## config.mk

```make
export PLATFORM = ihp-sg13g2
export DESIGN_NAME = fetch_queue_flat
export DESIGN_NICKNAME = d
export VERILOG_FILES = /design/src/rtl/fetch_queue_if.sv /design/src/rtl/fetch_queue.sv /design/src/flat_wrapper.sv
export SDC_FILE = /design/constraint.sdc
export NUM_CORES = 1
export LEC_CHECK = 0
export CAP_MARGIN = 20
export CORE_UTILIZATION = 25
export CTS_BUF_LIST = sg13g2_buf_4
export DETAILED_ROUTE_END_ITERATION = 10
export DONT_BUFFER_PORTS = 1
export PLACE_DENSITY = 0.43
export SETUP_SLACK_MARGIN = 0.3
export SLEW_MARGIN = 10
export SYNTH_ARGS = -nofsm -noshare
export SYNTH_HDL_FRONTEND = slang
export SYNTH_SLANG_ARGS = --single-unit
```

## constraint.sdc

```tcl
create_clock -name clk -period 1.5 [get_ports clk]
set_input_delay 0.3 -clock clk [delete_from_list [all_inputs] [get_ports clk]]
set_output_delay 0.3 -clock clk [all_outputs]
set_load 0.01 [all_outputs]
```

## src/rtl/fetch_queue_if.sv

```systemverilog
// Fetch queue bus bundle: instruction-memory request/response channel,
// branch redirect input and the decode-side valid/ready output channel.
// The master modport is the fetch queue itself; the slave modport is the
// surrounding environment (memory, branch logic and decode).
interface fetch_queue_if #(
  parameter int DEPTH = 4
);
  localparam int CW = $clog2(DEPTH + 1);

  logic          imem_req;
  logic [63:0]   imem_addr;
  logic          imem_ready;
  logic          imem_rvalid;
  logic [31:0]   imem_rdata;
  logic          redirect;
  logic [63:0]   redirect_pc;
  logic [31:0]   instr_out;
  logic [63:0]   pcaddr_out;
  logic          out_valid;
  logic          out_ready;
  logic [CW-1:0] count;

  modport master (
    output imem_req, imem_addr, instr_out, pcaddr_out, out_valid, count,
    input  imem_ready, imem_rvalid, imem_rdata, redirect, redirect_pc, out_ready
  );

  modport slave (
    input  imem_req, imem_addr, instr_out, pcaddr_out, out_valid, count,
    output imem_ready, imem_rvalid, imem_rdata, redirect, redirect_pc, out_ready
  );
endinterface

```

## src/rtl/fetch_queue.sv

```systemverilog
// Instruction prefetch queue. Issues sequential fetch requests while the sum
// of stored entries and in-flight requests is below DEPTH, so every kept
// response is guaranteed a free slot. A redirect flushes the buffer, reloads
// both PCs and marks every still-outstanding response to be discarded.
module fetch_queue #(
  parameter int          DEPTH    = 4,
  parameter logic [63:0] RESET_PC = 64'h0
) (
  input logic           clk,
  input logic           rst,
  fetch_queue_if.master bus
);
  localparam int          CW      = $clog2(DEPTH + 1);
  localparam int          PW      = $clog2(DEPTH);
  localparam logic [CW:0] DEPTH_W = (CW + 1)'(DEPTH);

  logic [63:0]   fetch_pc;
  logic [63:0]   resp_pc;
  logic [31:0]   instr_mem [DEPTH];
  logic [63:0]   pc_mem    [DEPTH];
  logic [PW-1:0] head;
  logic [PW-1:0] tail;
  logic [CW-1:0] count_q;
  logic [CW-1:0] outstanding;
  logic [CW-1:0] drop;

  logic [CW:0]   in_use;
  logic          issue;
  logic          accept;
  logic          resp;
  logic          keep;
  logic          deq;
  logic [CW-1:0] outstanding_next;

  // Request gating plus classification of this cycle's response and dequeue;
  // a response with nothing outstanding is ignored so the counters never wrap
  always_comb begin
    in_use           = {1'b0, count_q} + {1'b0, outstanding};
    issue            = !rst && !bus.redirect && (in_use < DEPTH_W);
    accept           = issue && bus.imem_ready;
    resp             = bus.imem_rvalid && (outstanding != '0);
    keep             = resp && (drop == '0);
    deq              = (count_q != '0) && bus.out_ready;
    outstanding_next = outstanding + CW'(accept) - CW'(resp);
  end

  // Pointers, occupancy, in-flight/drop bookkeeping and the two PCs;
  // redirect outranks everything except reset and ignores any dequeue
  always_ff @(posedge clk) begin
    if (rst) begin
      fetch_pc    <= RESET_PC;
      resp_pc     <= RESET_PC;
      head        <= '0;
      tail        <= '0;
      count_q     <= '0;
      outstanding <= '0;
      drop        <= '0;
    end else if (bus.redirect) begin
      fetch_pc    <= bus.redirect_pc;
      resp_pc     <= bus.redirect_pc;
      head        <= '0;
      tail        <= '0;
      count_q     <= '0;
      outstanding <= outstanding_next;
      drop        <= outstanding_next;
    end else begin
      if (accept) begin
        fetch_pc <= fetch_pc + 64'd4;
      end
      if (keep) begin
        tail    <= tail + PW'(1);
        resp_pc <= resp_pc + 64'd4;
      end
      if (deq) begin
        head <= head + PW'(1);
      end
      if (resp && (drop != '0)) begin
        drop <= drop - CW'(1);
      end
      outstanding <= outstanding_next;
      count_q     <= count_q + CW'(keep) - CW'(deq);
    end
  end

  // Entry storage, cleared on reset so the head outputs read zero afterwards
  always_ff @(posedge clk) begin
    if (rst) begin
      for (int i = 0; i < DEPTH; i++) begin
        instr_mem[i] <= '0;
        pc_mem[i]    <= '0;
      end
    end else if (keep && !bus.redirect) begin
      instr_mem[tail] <= bus.imem_rdata;
      pc_mem[tail]    <= resp_pc;
    end
  end

  assign bus.imem_req   = issue;
  assign bus.imem_addr  = fetch_pc;
  assign bus.instr_out  = instr_mem[head];
  assign bus.pcaddr_out = pc_mem[head];
  assign bus.out_valid  = (count_q != '0);
  assign bus.count      = count_q;
endmodule
```

## src/flat_wrapper.sv

```systemverilog
// flat-port wrapper written by rule: the top's interface ports become plain ports
module fetch_queue_flat 
#(
  parameter int          DEPTH    = 4,
  parameter logic [63:0] RESET_PC = 64'h0
)
  (clk, rst, bus_imem_req, bus_imem_addr, bus_instr_out, bus_pcaddr_out, bus_out_valid, bus_count, bus_imem_ready, bus_imem_rvalid, bus_imem_rdata, bus_redirect, bus_redirect_pc, bus_out_ready);
  fetch_queue_if #(.DEPTH(DEPTH)) bus_i ();
  input logic clk;
  input logic rst;
  output wire logic [$bits(bus_i.imem_req)-1:0] bus_imem_req;
  output wire logic [$bits(bus_i.imem_addr)-1:0] bus_imem_addr;
  output wire logic [$bits(bus_i.instr_out)-1:0] bus_instr_out;
  output wire logic [$bits(bus_i.pcaddr_out)-1:0] bus_pcaddr_out;
  output wire logic [$bits(bus_i.out_valid)-1:0] bus_out_valid;
  output wire logic [$bits(bus_i.count)-1:0] bus_count;
  input wire logic [$bits(bus_i.imem_ready)-1:0] bus_imem_ready;
  input wire logic [$bits(bus_i.imem_rvalid)-1:0] bus_imem_rvalid;
  input wire logic [$bits(bus_i.imem_rdata)-1:0] bus_imem_rdata;
  input wire logic [$bits(bus_i.redirect)-1:0] bus_redirect;
  input wire logic [$bits(bus_i.redirect_pc)-1:0] bus_redirect_pc;
  input wire logic [$bits(bus_i.out_ready)-1:0] bus_out_ready;
  assign bus_imem_req = bus_i.imem_req;
  assign bus_imem_addr = bus_i.imem_addr;
  assign bus_instr_out = bus_i.instr_out;
  assign bus_pcaddr_out = bus_i.pcaddr_out;
  assign bus_out_valid = bus_i.out_valid;
  assign bus_count = bus_i.count;
  assign bus_i.imem_ready = bus_imem_ready;
  assign bus_i.imem_rvalid = bus_imem_rvalid;
  assign bus_i.imem_rdata = bus_imem_rdata;
  assign bus_i.redirect = bus_redirect;
  assign bus_i.redirect_pc = bus_redirect_pc;
  assign bus_i.out_ready = bus_out_ready;
  fetch_queue #(.DEPTH(DEPTH), .RESET_PC(RESET_PC)) u_core (.clk(clk), .rst(rst), .bus(bus_i));
endmodule
```

## ihp-sg13g2_excerpts/config.mk

```make
# From ihp-sg13g2/config.mk (excerpt)
# A value set with ?= is a default, which the design's own settings replace.
export DONT_USE_CELLS += \
sg13g2_lgcp_1 \
sg13g2_sighold \
sg13g2_slgcp_1 \
sg13g2_dfrbp_2
export MIN_ROUTING_LAYER    ?= Metal2
export MAX_ROUTING_LAYER    ?= Metal5
```

## ihp-sg13g2_excerpts/tech.lef

```lef
# From ihp-sg13g2/lef/sg13g2_tech.lef (excerpt)
LAYER Metal2
  TYPE ROUTING ;
  DIRECTION VERTICAL ;
  PITCH 0.48 ;
  WIDTH 0.20 ;
END Metal2
LAYER Metal3
  TYPE ROUTING ;
  DIRECTION HORIZONTAL ;
  PITCH 0.42 ;
  WIDTH 0.20 ;
END Metal3
LAYER Metal4
  TYPE ROUTING ;
  DIRECTION VERTICAL ;
  PITCH 0.48 ;
  WIDTH 0.20 ;
END Metal4
LAYER Metal5
  TYPE ROUTING ;
  DIRECTION HORIZONTAL ;
  PITCH 0.42 ;
  WIDTH 0.20 ;
END Metal5
# From ihp-sg13g2/lef/sg13g2_stdcell.lef (excerpt)
SITE CoreSite
  CLASS CORE ;
  SIZE 0.48 BY 3.78 ;
END CoreSite
```

## ihp-sg13g2_excerpts/setRC.tcl

```tcl
# From ihp-sg13g2/setRC.tcl (excerpt)
# kohm/um and pF/um, for estimates until the routed wires are extracted.
set_layer_rc -layer Metal2 -resistance 2.53519E-03 -capacitance 1.69121E-04
set_layer_rc -layer Metal3 -resistance 1.54329E-03 -capacitance 1.82832E-04
set_layer_rc -layer Metal4 -resistance 6.31424E-04 -capacitance 1.66454E-04
set_layer_rc -layer Metal5 -resistance 6.84051E-04 -capacitance 8.57431E-05
set_wire_rc -signal -resistance 2.07259E-03 -capacitance 1.73072E-04
set_wire_rc -clock -resistance 2.48603E-03 -capacitance 1.44812E-04
```

## ihp-sg13g2_excerpts/cells.lib

```liberty
/* Excerpt of the cell library that the flow read, with its values unchanged. Cells: for some kinds
   of gate, the type with the most instances after synthesis of run 1. It also covers part of the
   worst setup path after synthesis of run 1. Delay tables are given for some arcs of that path.
   Further tables are examples, with their first few index points only. Other cells, attributes and
   tables are omitted. */
/* ihp-sg13g2/lib/sg13g2_stdcell_typ_1p20V_25C.lib */
library (sg13g2_stdcell_typ_1p20V_25C) {
  delay_model : table_lookup;
  capacitive_load_unit (1,pf);
  leakage_power_unit : "1pW";
  time_unit : "1ns";
  voltage_unit : "1V";
  input_threshold_pct_fall : 50;
  input_threshold_pct_rise : 50;
  nom_temperature : 25;
  nom_voltage : 1.2;
  output_threshold_pct_fall : 50;
  output_threshold_pct_rise : 50;
  slew_lower_threshold_pct_fall : 20;
  slew_lower_threshold_pct_rise : 20;
  slew_upper_threshold_pct_fall : 80;
  slew_upper_threshold_pct_rise : 80;
  operating_conditions (sg13g2_stdcell_typ_1p20V_25C) {
    process : 1;
    temperature : 25;
    voltage : 1.2;
  }
  power_lut_template (POWER_7x7ds1) {
    variable_1 : input_transition_time;
    variable_2 : total_output_net_capacitance;
  }
  lu_table_template (TIMING_DELAY_7x7ds1) {
    variable_1 : input_net_transition;
    variable_2 : total_output_net_capacitance;
  }
  power_lut_template (passive_POWER_7x1ds1) {
    variable_1 : input_transition_time;
  }
  cell (sg13g2_and3_2) {
    area : 12.7008;
    pin (X) {
      direction : "output";
      function : "(A*B*C)";
      timing () {
        related_pin : "C";
        timing_sense : positive_unate;
        timing_type : combinational;
        cell_rise (TIMING_DELAY_7x7ds1) {
          index_1 ("0.0186, 0.0966, 0.174, 0.3294, 0.6408, 1.263, 2.5074");
          index_2 ("0.001, 0.0468, 0.078, 0.1296, 0.216, 0.36, 0.6");
          values ( \
            "0.125011, 0.213921, 0.259106, 0.331764, 0.452431, 0.652379, 0.985949", \
            "0.155033, 0.24422, 0.289768, 0.362592, 0.483089, 0.683346, 1.01735", \
            "0.177916, 0.268346, 0.313975, 0.386821, 0.507461, 0.707623, 1.04194", \
            "0.214039, 0.307874, 0.353932, 0.426961, 0.547623, 0.747927, 1.08125", \
            "0.269278, 0.368721, 0.416187, 0.488563, 0.609242, 0.809538, 1.14272", \
            "0.345158, 0.458917, 0.507058, 0.581662, 0.701029, 0.901316, 1.23455", \
            "0.446099, 0.582405, 0.6359, 0.712721, 0.834024, 1.0353, 1.36764" \
          );
        }
      }
    }
    pin (A) {
      direction : "input";
      capacitance : 0.00255446;
      rise_capacitance : 0.00255073;
      fall_capacitance : 0.00255819;
    }
    pin (B) {
      direction : "input";
      capacitance : 0.00252396;
      rise_capacitance : 0.00257083;
      fall_capacitance : 0.00247709;
    }
    pin (C) {
      direction : "input";
      capacitance : 0.00252784;
      rise_capacitance : 0.00258596;
      fall_capacitance : 0.00246972;
    }
  }
  cell (sg13g2_buf_4) {
    area : 14.5152;
    pin (X) {
      direction : "output";
      function : "A";
      timing () {
        related_pin : "A";
        timing_sense : positive_unate;
        timing_type : combinational;
        cell_rise (TIMING_DELAY_7x7ds1) {
          index_1 ("0.0186, 0.0966, 0.174, 0.3294, 0.6408, 1.263, 2.5074");
          index_2 ("0.001, 0.0936, 0.156, 0.2592, 0.432, 0.72, 1.2");
          values ( \
            "0.0708627, 0.146472, 0.190494, 0.262318, 0.382614, 0.582578, 0.915767", \
            "0.112562, 0.189354, 0.233147, 0.305124, 0.425221, 0.625319, 0.958699", \
            "0.142069, 0.221334, 0.264958, 0.336668, 0.456993, 0.657009, 0.989728", \
            "0.186016, 0.270647, 0.313167, 0.384914, 0.504516, 0.704125, 1.03711", \
            "0.250398, 0.343617, 0.387176, 0.458528, 0.576566, 0.774763, 1.10751", \
            "0.343592, 0.452729, 0.497676, 0.567669, 0.685707, 0.882699, 1.21466", \
            "0.476174, 0.609273, 0.659483, 0.731131, 0.84833, 1.04444, 1.3752" \
          );
        }
      }
    }
    pin (A) {
      direction : "input";
      capacitance : 0.00370215;
      rise_capacitance : 0.0038592;
      fall_capacitance : 0.00354511;
    }
  }
  cell (sg13g2_dfrbpq_1) {
    area : 48.9888;
    cell_leakage_power : 510.516;
    pin (Q) {
      direction : "output";
      function : "IQ";
    }
    pin (CLK) {
      direction : "input";
      capacitance : 0.00276968;
      rise_capacitance : 0.00296935;
      fall_capacitance : 0.00253673;
      internal_power () {
        rise_power (passive_POWER_7x1ds1) {
          index_1 ("0.0186, 0.0966, 0.174");
          values ( \
            "0.0110468, 0.0106605, 0.0106869" \
          );
        }
      }
    }
    pin (D) {
      direction : "input";
      capacitance : 0.00141962;
      rise_capacitance : 0.00140953;
      fall_capacitance : 0.00142972;
    }
    pin (RESET_B) {
      direction : "input";
      capacitance : 0.00508666;
      rise_capacitance : 0.00509659;
      fall_capacitance : 0.00507838;
    }
    ff (IQ,IQN) {
      clear : "RESET_B'";
      clocked_on : "CLK";
      next_state : "D";
    }
  }
  cell (sg13g2_nand2_1) {
    area : 7.2576;
    cell_leakage_power : 81.2456;
    pin (Y) {
      direction : "output";
      function : "!(A*B)";
      internal_power () {
        related_pin : "B";
        rise_power (POWER_7x7ds1) {
          index_1 ("0.0186, 0.0966, 0.174");
          index_2 ("0.001, 0.0234, 0.039");
          values ( \
            "0.00191815, 0.00206323, 0.00203896", \
            "0.00176814, 0.00192937, 0.00193448", \
            "0.00188254, 0.00186873, 0.00190522" \
          );
        }
      }
    }
    pin (A) {
      direction : "input";
      capacitance : 0.00288593;
      rise_capacitance : 0.00292764;
      fall_capacitance : 0.00284422;
    }
    pin (B) {
      direction : "input";
      capacitance : 0.00297812;
      rise_capacitance : 0.00309603;
      fall_capacitance : 0.0028602;
    }
  }
  cell (sg13g2_o21ai_1) {
    area : 9.072;
    cell_leakage_power : 126.64;
    pin (Y) {
      direction : "output";
      function : "!((A1+A2)*B1)";
    }
    pin (A1) {
      direction : "input";
      capacitance : 0.00337155;
      rise_capacitance : 0.00346418;
      fall_capacitance : 0.00327892;
    }
    pin (A2) {
      direction : "input";
      capacitance : 0.0033406;
      rise_capacitance : 0.00352754;
      fall_capacitance : 0.00315366;
    }
    pin (B1) {
      direction : "input";
      capacitance : 0.00320963;
      rise_capacitance : 0.00329962;
      fall_capacitance : 0.00311964;
    }
  }
}
```

Cells and area after synthesis of run 1, for the excerpt's cell types
Instances and area: nand2_1 (count 573, total area 4158.6 um2); dfrbpq_1 (count 525, total area 25719.1 um2); o21ai_1 (count 292, total area 2649.0 um2); buf_4 (count 57, total area 827.4 um2); and3_2 (count 1, total area 12.7 um2); other types (32) (count 1366, total area 16417.3 um2); all cells (count 2814, total area 49784.1 um2).

Slew, load and delay along the worst setup path after synthesis of run 1
No wires, ideal clock.

Path kind: input to register. Input arrival: 0.3000 ns.

Arc by arc: buf_2 (timing arc A->X, transitions rise->rise, input slew 0.0000 ns, fanout 4, load capacitance 0.0123 pF, arc delay 0.0643 ns, arrival at the output 0.3643 ns); nand2b_1 (timing arc B->Y, transitions rise->fall, input slew 0.0361 ns, fanout 1, load capacitance 0.0036 pF, arc delay 0.0542 ns, arrival at the output 0.4185 ns); buf_4 (timing arc A->X, transitions fall->fall, input slew 0.0373 ns, fanout 5, load capacitance 0.0224 pF, arc delay 0.0863 ns, arrival at the output 0.5048 ns); nor4_2 (timing arc C->Y, transitions fall->rise, input slew 0.0326 ns, fanout 1, load capacitance 0.0087 pF, arc delay 0.1421 ns, arrival at the output 0.6469 ns); buf_8 (timing arc A->X, transitions rise->rise, input slew 0.1371 ns, fanout 8, load capacitance 0.0202 pF, arc delay 0.1143 ns, arrival at the output 0.7612 ns); and3_2 (timing arc C->X, transitions rise->rise, input slew 0.0292 ns, fanout 1, load capacitance 0.0087 pF, arc delay 0.1441 ns, arrival at the output 0.9053 ns); buf_8 (timing arc A->X, transitions rise->rise, input slew 0.0464 ns, fanout 5, load capacitance 0.0224 pF, arc delay 0.0777 ns, arrival at the output 0.9830 ns); and3_1 (timing arc C->X, transitions rise->rise, input slew 0.0259 ns, fanout 1, load capacitance 0.0039 pF, arc delay 0.1153 ns, arrival at the output 1.0983 ns); buf_4 (timing arc A->X, transitions rise->rise, input slew 0.0368 ns, fanout 3, load capacitance 0.0164 pF, arc delay 0.0932 ns, arrival at the output 1.1916 ns); buf_8 (timing arc A->X, transitions rise->rise, input slew 0.0345 ns, fanout 10, load capacitance 0.0484 pF, arc delay 0.0822 ns, arrival at the output 1.2737 ns); buf_8 (timing arc A->X, transitions rise->rise, input slew 0.0379 ns, fanout 10, load capacitance 0.0318 pF, arc delay 0.0773 ns, arrival at the output 1.3510 ns); a22oi_1 (timing arc B1->Y, transitions rise->fall, input slew 0.0300 ns, fanout 1, load capacitance 0.0028 pF, arc delay 0.0508 ns, arrival at the output 1.4018 ns); inv_1 (timing arc A->Y, transitions fall->rise, input slew 0.0652 ns, fanout 1, load capacitance 0.0014 pF, arc delay 0.0335 ns, arrival at the output 1.4353 ns).

Arrival time: 1.4353 ns. Required time: 1.3830 ns. Path slack: -0.0523 ns.

==> impl_metrics.ini, run 1 <==
[run_status]
status = finished with violations
violations = negative hold slack, max-fanout violations, negative setup slack

[synth]
synth_warnings = 1
yosysSeqAreaShare = 0.517
synthTopCellsByCount = 573 x nand2_1, 525 x dfrbpq_1, 292 x o21ai_1
synthTopCellsByArea = dfrbpq_1 52%, nand2_1 8.4%, mux4_1 7.3%
synth_area_sq_um = 49800
yosys.area.top_type = dfrbpq_1
synth.top_cell.area_share = 0.517
synth_ff_type = dfrbpq_1
synth_most_common_cell = nand2_1
ys_seq_elements = 525
synth.avg_cell_area_sq_um = 17.7
ys_types = 37
syn_inst = 2814

[route]
drc_errors = 0
num_vias = 22500
wl_per_cell_um = 34.2
routed_wl_um = 137000
first_iter_violations = 1063
drt_pass1_iterations = 5
ant_nets = 0
viasPerCell = 5.59

[clock_network]
clock_path_buffers = 3
h-tree-depth = 4
cts.root.buffer_cell = buf_4
path_clk_slew_ns = 0.05
numClockSinks = 525
clock_latency_ns = 0.57
cts_buffers = 121
tritoncts = done

[floorplan]
core-area_sq_um = 197000
dieWidth_um = 481
die_y_um = 481
io_pins = 267
rows = 117
tap_cells = 0
start_util = 0.252
die-area_sq_um = 232000

[global_route]
grt_use_total = 0.0741
grt-ovfl-total = 0
antenna_found_initial = 1
grt_first_pass_wirelength_um = 192000
grt_pass1_vias = 23600
grt_max_degree = 76

[critical_path]
worst-setup-path-type = flop to output port
critical_path_arrival_ns = 1.41
cp-start-kind = flop
end_kind = output port
crit_fanout = 8
required_ns = 1.20

[power_and_ir_drop]
p_leak_nw = 8480
power_density_nw_per_um2 = 411
design_power_total_mw = 28.1
irDropWorstVdd_v = 0.0243

[placed_design]
io_buffers = 0
gp_congestion = 0.540
dp_hpwl_um = 101000

[timing]
rsz0062_at_grt = true
skew_ns = 0.0318
tightest_slew_ns = 0.472
layout_setup_ws_ns = -0.210
drv_fanout = 1
relSlewSlack = 0.812
setup_viol_count_final = 100
slew_violations = 0
holdWs_ns = -0.0741
hold_viol_final = 60
min_period_ns = 1.71
fin_crit_sh = 1.14
fmax_mhz = 585

[final_layout]
area_growth_pct = 37.5
fin_util = 0.347
final_nets = 4058
drive_gt1_frac = 0.231

[run]
drv_cap = 0

[min_path]
hp-class = input port to flop
-- cell families after synthesis --
group / count (synthesis) / synth area share
compound gates: 623 / 0.120
xor+xnor: 98 / 0.0286
buf+inv: 505 / 0.0957
flops: 525 / 0.517
mux: 101 / 0.0753
other cells: 1 / 0.000146
simple gates: 961 / 0.163
-- placed cells by master (no fill, tap or decap), types with 4 or more instances in the layout --
cell,instances
dfrbpq_1,511
nor2b_1,15
nor4_2,35
buf_1,349
buf_8,110
buf_16,141
nand2_1,340
tiehi,525
nor2_1,42
o21ai_1,292
mux4_1,96
a221oi_1,11
xor2_1,26
nor3_2,36
a21o_1,14
nor2_2,14
and2_2,5
nand2_2,236
a21oi_1,103
inv_1,210
and4_1,13
nand2b_1,5
or2_1,15
dfrbpq_2,14
nor3_1,27
nor4_1,4
inv_2,10
mux2_1,5
and3_1,12
a21oi_2,75
xnor2_1,72
buf_4,169
nand4_1,36
buf_2,75
dlygate4sd3_1,122
a22oi_1,128
nand3_1,87
and2_1,25
-- area by class of cell --
type	instances	area, sq um
clock inverters	60	350
diodes	1	5.44
multi-input cells	1783	21000
repair buffers	838	14800
flip-flops and latches	525	25700
tie cells	525	3810
fillers	12700	129000
inverters	162	887
clock buffers	129	1870
-- worst max-delay path, stage by stage, from the launching register on --
cell and delay (ns):
dfrbpq_2 0.23, buf_8 0.10, buf_16 0.08, buf_16 0.07
buf_16 0.08, mux4_1 0.29
-- layer usage --
layer   part of all wire  vias to the layer above  global-route usage  routed length [um]
Metal1                 -                    11900                   -                   -
Metal5            0.0013                        -                   0                 176
Metal2              0.51                    10300               0.166               69500
Metal3              0.48                      270               0.132               65700
Metal4             0.015                        9            0.000232                2110
-- path summary, 6_finish.rpt --
check,start,end,slack (ns),cells after the start
worst min-delay path,rst,u_core.pc_mem[3][63],-0.07,1
worst max register to register,u_core.bus.imem_addr[10],u_core.bus.imem_addr[19],-0.03,11
worst min register to register,u_core.instr_mem[2][7],u_core.instr_mem[2][7],0.30,2
worst max-delay path,flop,bus_pcaddr_out[8],-0.21,5
-- what timing repair did --
action                     4_1_cts  5_1_grt
cloned                           0        0
setup endpoints to repair      675      680
pin swaps                      229      133
resized for setup              385      374
hold endpoints to repair       278        7
hold buffers                   120        3
setup buffers                   74       67
-- power by group --
part	internal (mW)	switching (mW)
logic	0.669	1.06
clock network	3.28	3.88
registers	19.1	0.101
total	23.1	5.04
-- per-stage QoR --
| step | instances | worst slack [ns] | area [sq um] | TNS (ns) |
|---|---|---|---|---|
| after global routing | 4022 | -0.423 | 68500 | -50.50 |
| after detailed placement | 3551 | -0.0957 | 56500 | -6.16 |
| final | 4023 | -0.210 | 68500 | -14.59 |
| after CTS | 3934 | -0.349 | 64700 | -37.80 |
| after global placement | 3551 | -0.109 | 56500 | -7.36 |
| after floorplan | 3338 | -0.0401 | 53700 | -1.13 |
-- sequential cells by signal (all words and copies together), names as in the netlist, named ones only --
register,cells
u_core.instr_mem,128
u_core.bus.count,3
u_core.drop,3
u_core.tail,2
u_core.bus.imem_addr,64
u_core.outstanding,3
u_core.pc_mem,256
u_core.resp_pc,62
u_core.head,2
Note: power is estimated with default switching activity, not from simulation.
==> run 2, diff against run 1 <==
CORE_ASPECT_RATIO = 1.75   (was unset)
CORE_UTILIZATION = 40   (was 25)
PLACE_DENSITY = 0.59   (was 0.43)
clock period = 1.98 ns   (was 1.5 ns; I/O delays follow)
==> impl_metrics.ini, run 2 (synthesis gave the netlist of run 1 again) <==
[run_status]
status = finished with violations
violations = negative hold slack, max-fanout violations

[critical_path]
worst-setup-path-type = flop to output port
r2r-end = u_core.resp_pc[57]
crit_fanout = 6
critical_path_arrival_ns = 1.39
r2r_slack_ns = 0.35
required_ns = 1.58
endpoint = bus_instr_out[9]
r2r_start = u_core.drop[2]
reg2reg_depth = 9
end_kind = output port
cp-start-kind = flop

[placed_design]
dp_hpwl_um = 92500
io_buffers = 0
gp_congestion = 0.554
dp_slack_ns = -0.520

[timing]
tightest_slew_ns = 0.427
relSlewSlack = 0.830
drv_fanout = 1
fin_crit_sh = 0.902
hold_viol_final = 4
layout_setup_ws_ns = 0.194
min_period_ns = 1.79
setup_viol_count_final = 0
rsz0062_at_grt = true
skew_ns = 0.0439
fmax_mhz = 560
slew_violations = 0
holdWs_ns = -0.00607

[final_layout]
largest-register = u_core.pc_mem
fin_util = 0.467
area_growth_pct = 16.1
drive_gt1_frac = 0.104
final_nets = 3714
most-common-layout-cells = 571 x nand2_1, 525 x tiehi, 495 x dfrbpq_1, 292 x o21ai_1, 270 x buf_1
layout_commonest_cell = nand2_1
largest_reg_flops = 256

[clock_network]
h-tree-depth = 4
numClockSinks = 525
path_clk_slew_ns = 0.05
clock_latency_ns = 0.52
tritoncts = done
cts_buffers = 104
cts.root.buffer_cell = buf_4
clock_path_buffers = 3

[floorplan]
start_util = 0.402
tap_cells = 0
die_y_um = 502
rows = 123
core-area_sq_um = 124000
dieWidth_um = 302
die-area_sq_um = 151000
io_pins = 267

[global_route]
antenna_found_initial = 3
grt_use_total = 0.101
grt_first_pass_wirelength_um = 173000
grt-ovfl-total = 0
grt_pass1_vias = 21400
grt_max_degree = 127

[min_path]
hp-class = input port to flop

[route]
ant_nets = 0
drc_errors = 0
viasPerCell = 5.99
routed_wl_um = 121000
drt_pass1_iterations = 6
wl_per_cell_um = 33.0
first_iter_violations = 1339
num_vias = 22000

[power_and_ir_drop]
irDropWorstVdd_v = 0.00834
p_leak_nw = 4380
power_density_nw_per_um2 = 354

[run]
drv_cap = 0
-- run 2: cell count changes in the layout (fill, tap and decap cells not counted), moves of 72 or more --
cell and change:
a21oi_1 +72, a21oi_2 -72, buf_1 -79, buf_16 -128, buf_8 -72, nand2_1 +231
nand2_2 -231
-- run 2: report_power, final --
group	total (mW)	internal, mW	switching (mW)
registers	14.7	14.5	0.183
clock network	4.95	2.19	2.75
logic	0.860	0.290	0.570
total	20.5	17.0	3.51
-- run 2: what timing repair did --
item | CTS | global route
setup buffers | 22 | 27
pin swaps | 10 | 16
resized for setup | 84 | 77
hold buffers | 55 | 19
setup endpoints to repair | 176 | 347
endpoints found under the hold margin | 153 | 27
-- run 2: worst min-delay path by stage --
stage / startpoint / endpoint / slack (ns) / cells past startpoint
after floorplan: u_core.instr_mem[3][0] / u_core.instr_mem[3][0] / 0.27 / 2
after global placement: u_core.pc_mem[3][63] / u_core.pc_mem[3][63] / 0.28 / 2
after detailed placement: u_core.pc_mem[3][63] / u_core.pc_mem[3][63] / 0.29 / 2
after CTS: bus_redirect_pc[61] / u_core.bus.imem_addr[61] / 0.005 / 2
after global routing: bus_redirect_pc[4] / u_core.resp_pc[4] / -0.004 / 2
final: rst / u_core.bus.imem_addr[29] / -0.006 / 1
-- run 2: final cells by class --
class / count / area (sq um)
clock buffer: 113 / 1640
timing repair buffer: 511 / 5970
inverter: 162 / 885
tie: 525 / 3810
antenna: 3 / 16.3
clock inverter: 45 / 298
fill: 7311 / 66100
multi-input combinational: 1783 / 19400
sequential: 525 / 25800
-- run 2: per-stage QoR --
step           TNS (ns)  instance area, sq um  cells  total power, mW
3_3_place_gp      -2.26                 53200   3382             15.6
2_1_floorplan         0                 53600   3338             15.4
6_report              0                 57800   3667             20.5
4_1_cts               0                 56800   3618             20.4
5_1_grt               0                 57800   3664             21.0
3_5_place_dp     -29.64                 53200   3383             15.6
-- run 2: critical path, stage by stage (launching register included) --
cell      delay (ns)
dfrbpq_2        0.25
buf_8           0.11
buf_16          0.08
buf_16          0.08
buf_8           0.09
mux4_1          0.28
-- run 2: routing by layer --
metal	up-vias	share of wire	global-route usage	wire (um)
Metal1	11200	-	-	-
Metal2	10200	0.56	0.265	67200
Metal3	521	0.41	0.148	49200
Metal4	18	0.036	0.00237	4320
Metal5	-	0.0010	0	121
==> run 3, diff against run 2 <==
SETUP_SLACK_MARGIN = 0.1   (was 0.3)
==> impl_metrics.ini, run 3 (synthesis gave the netlist of run 1 again) <==
[final_layout]
final_nets = 3680
largest_reg_flops = 256
layout_commonest_cell = nand2_1
final_cell_area_sq_um = 57100
largest-register = u_core.pc_mem
most-common-layout-cells = 572 x nand2_1, 525 x tiehi, 522 x dfrbpq_1, 292 x o21ai_1, 273 x buf_1
area_growth_pct = 14.7
drive_gt1_frac = 0.0818

[critical_path]
critical_path_arrival_ns = 1.38
required_ns = 1.58
critPathBufInv = 3
cp-start-kind = flop
crit_slowest_cell = mux4_1
path_cells = buf_4 > buf_8 > mux4_1 > buf_4
worst-setup-path-type = flop to output port
slowest_delay_ns = 0.28
crit_fanout = 6
cp_top_family = buffers and inverters
end_kind = output port
crit_top_cell = buf_4

[route]
wirelength_metal2_um = 66900
route.metal4.wl_um = 4130
num_vias = 21900
drt_pass1_iterations = 5
wl_per_cell_um = 33.1
routed_wl_um = 120000
viasPerCell = 6.02
ant_nets = 0
wl_metal3_um = 49100
first_iter_violations = 1342
drc_errors = 0

[run]
drv_cap = 0

[timing]
drv_fanout = 1
min_period_ns = 1.78
holdWs_ns = -0.0145
layout_setup_ws_ns = 0.199
fmax_mhz = 562
tns_ns = 0
tightest_slew_ns = 0.432
setup_viol_count_final = 0
relSlewSlack = 0.828
fin_crit_sh = 0.899
rsz0062_at_grt = true
hold_viol_final = 3
slew_violations = 0
skew_ns = 0.0443

[power_and_ir_drop]
p_leak_nw = 4410
sequentialPowerShare = 0.717
design_power_total_mw = 20.5
p_clk_frac = 0.242
p_sw_mw = 3.50
pwr-share-comb = 0.042
irDropWorstVdd_v = 0.00843
swShare = 0.171
power_density_nw_per_um2 = 358
p_int_mw = 17.0

[floorplan]
die_y_um = 502
core-area_sq_um = 124000
rows = 123
start_util = 0.402
dieWidth_um = 302
tap_cells = 0
die-area_sq_um = 151000
io_pins = 267

[clock_network]
h-tree-depth = 4
clock_latency_ns = 0.53
tritoncts = done
cts_buffers = 104
clock_path_buffers = 3
numClockSinks = 525
path_clk_slew_ns = 0.05
cts.root.buffer_cell = buf_4

[global_route]
grt-ovfl-total = 0
grt_use_metal4 = 0.00237
grt_util_metal2 = 0.263
grt_use_total = 0.101
grt_max_degree = 127
grt_most_used_layer = Metal2
grt_pass1_vias = 21300
grt_first_pass_wirelength_um = 172000
metal3_usage = 0.148
antenna_found_initial = 3

[placed_design]
gp_congestion = 0.554
place_area_sq_um = 53200
io_buffers = 0
dp_slack_ns = -0.520
dp_hpwl_um = 92500

[min_path]
hp-class = input port to flop

[run_status]
violations = negative hold slack, max-fanout violations
status = finished with violations
==> run 3: layer usage <==
layer | up-vias | share of wire
Metal5 | - | 0.0010
Metal4 | 20 | 0.034
Metal3 | 520 | 0.41
Metal2 | 10100 | 0.56
Metal1 | 11200 | -
==> run 3: repair_timing <==
action | CTS | global route
endpoints found under the hold margin | 153 | 31
setup buffers | 1 | 11
pin swaps | 0 | 7
endpoints found under the setup margin | 109 | 137
gates resized for setup | 36 | 37
hold buffers | 55 | 22
==> run 3: path summary, 6_finish.rpt <==
| path | end | from | depth (start not counted) | slack (ns) |
|---|---|---|---|---|
| setup / recovery | bus_pcaddr_out[21] | flop | 4 | 0.20 |
| hold / removal | u_core.bus.imem_addr[1] | rst | 1 | -0.01 |
| setup reg to reg | u_core.resp_pc[61] | u_core.resp_pc[4] | 8 | 0.22 |
| hold reg to reg | u_core.instr_mem[3][7] | u_core.instr_mem[3][7] | 2 | 0.30 |
==> run 3: metrics by stage <==
stage / instances / utilization / hold WS (ns)
6_report: 3633 / 0.461 / -0.0145
5_1_grt: 3630 / 0.461 / 0.0000506
4_1_cts: 3597 / 0.454 / 0.00508
3_5_place_dp: 3383 / 0.430 / 0.287
3_3_place_gp: 3382 / 0.430 / 0.283
2_1_floorplan: 3338 / - / 0.273
==> run 3: layout make-up <==
class / count / area, sq um
antenna: 3 / 16.3
sequential: 525 / 25700
multi-input combinational: 1783 / 19300
inverter: 162 / 882
timing repair buffer: 477 / 5410
clock buffer: 113 / 1640
clock inverter: 45 / 298
fill: 7336 / 66800
tie: 525 / 3810
==> run 3: worst reg2reg max path: stages, from the launching register on <==
cell	delay [ns]
dfrbpq_1	0.30
nand4_1	0.14
buf_2	0.12
buf_1	0.07
nor4_1	0.14
and4_1	0.30
nand4_1	0.27
xor2_1	0.16
o21ai_1	0.11
==> run 3: power groups by stage <==
stage / combinational [mW] / sequential [mW] / clock [mW]
floorplan: 0.628 / 14.7 / 0
global placement: 0.701 / 14.9 / 0
detailed placement: 0.704 / 14.9 / 0
CTS: 0.804 / 14.7 / 4.96
global route: 0.951 / 14.7 / 5.41
finish: 0.854 / 14.7 / 4.95
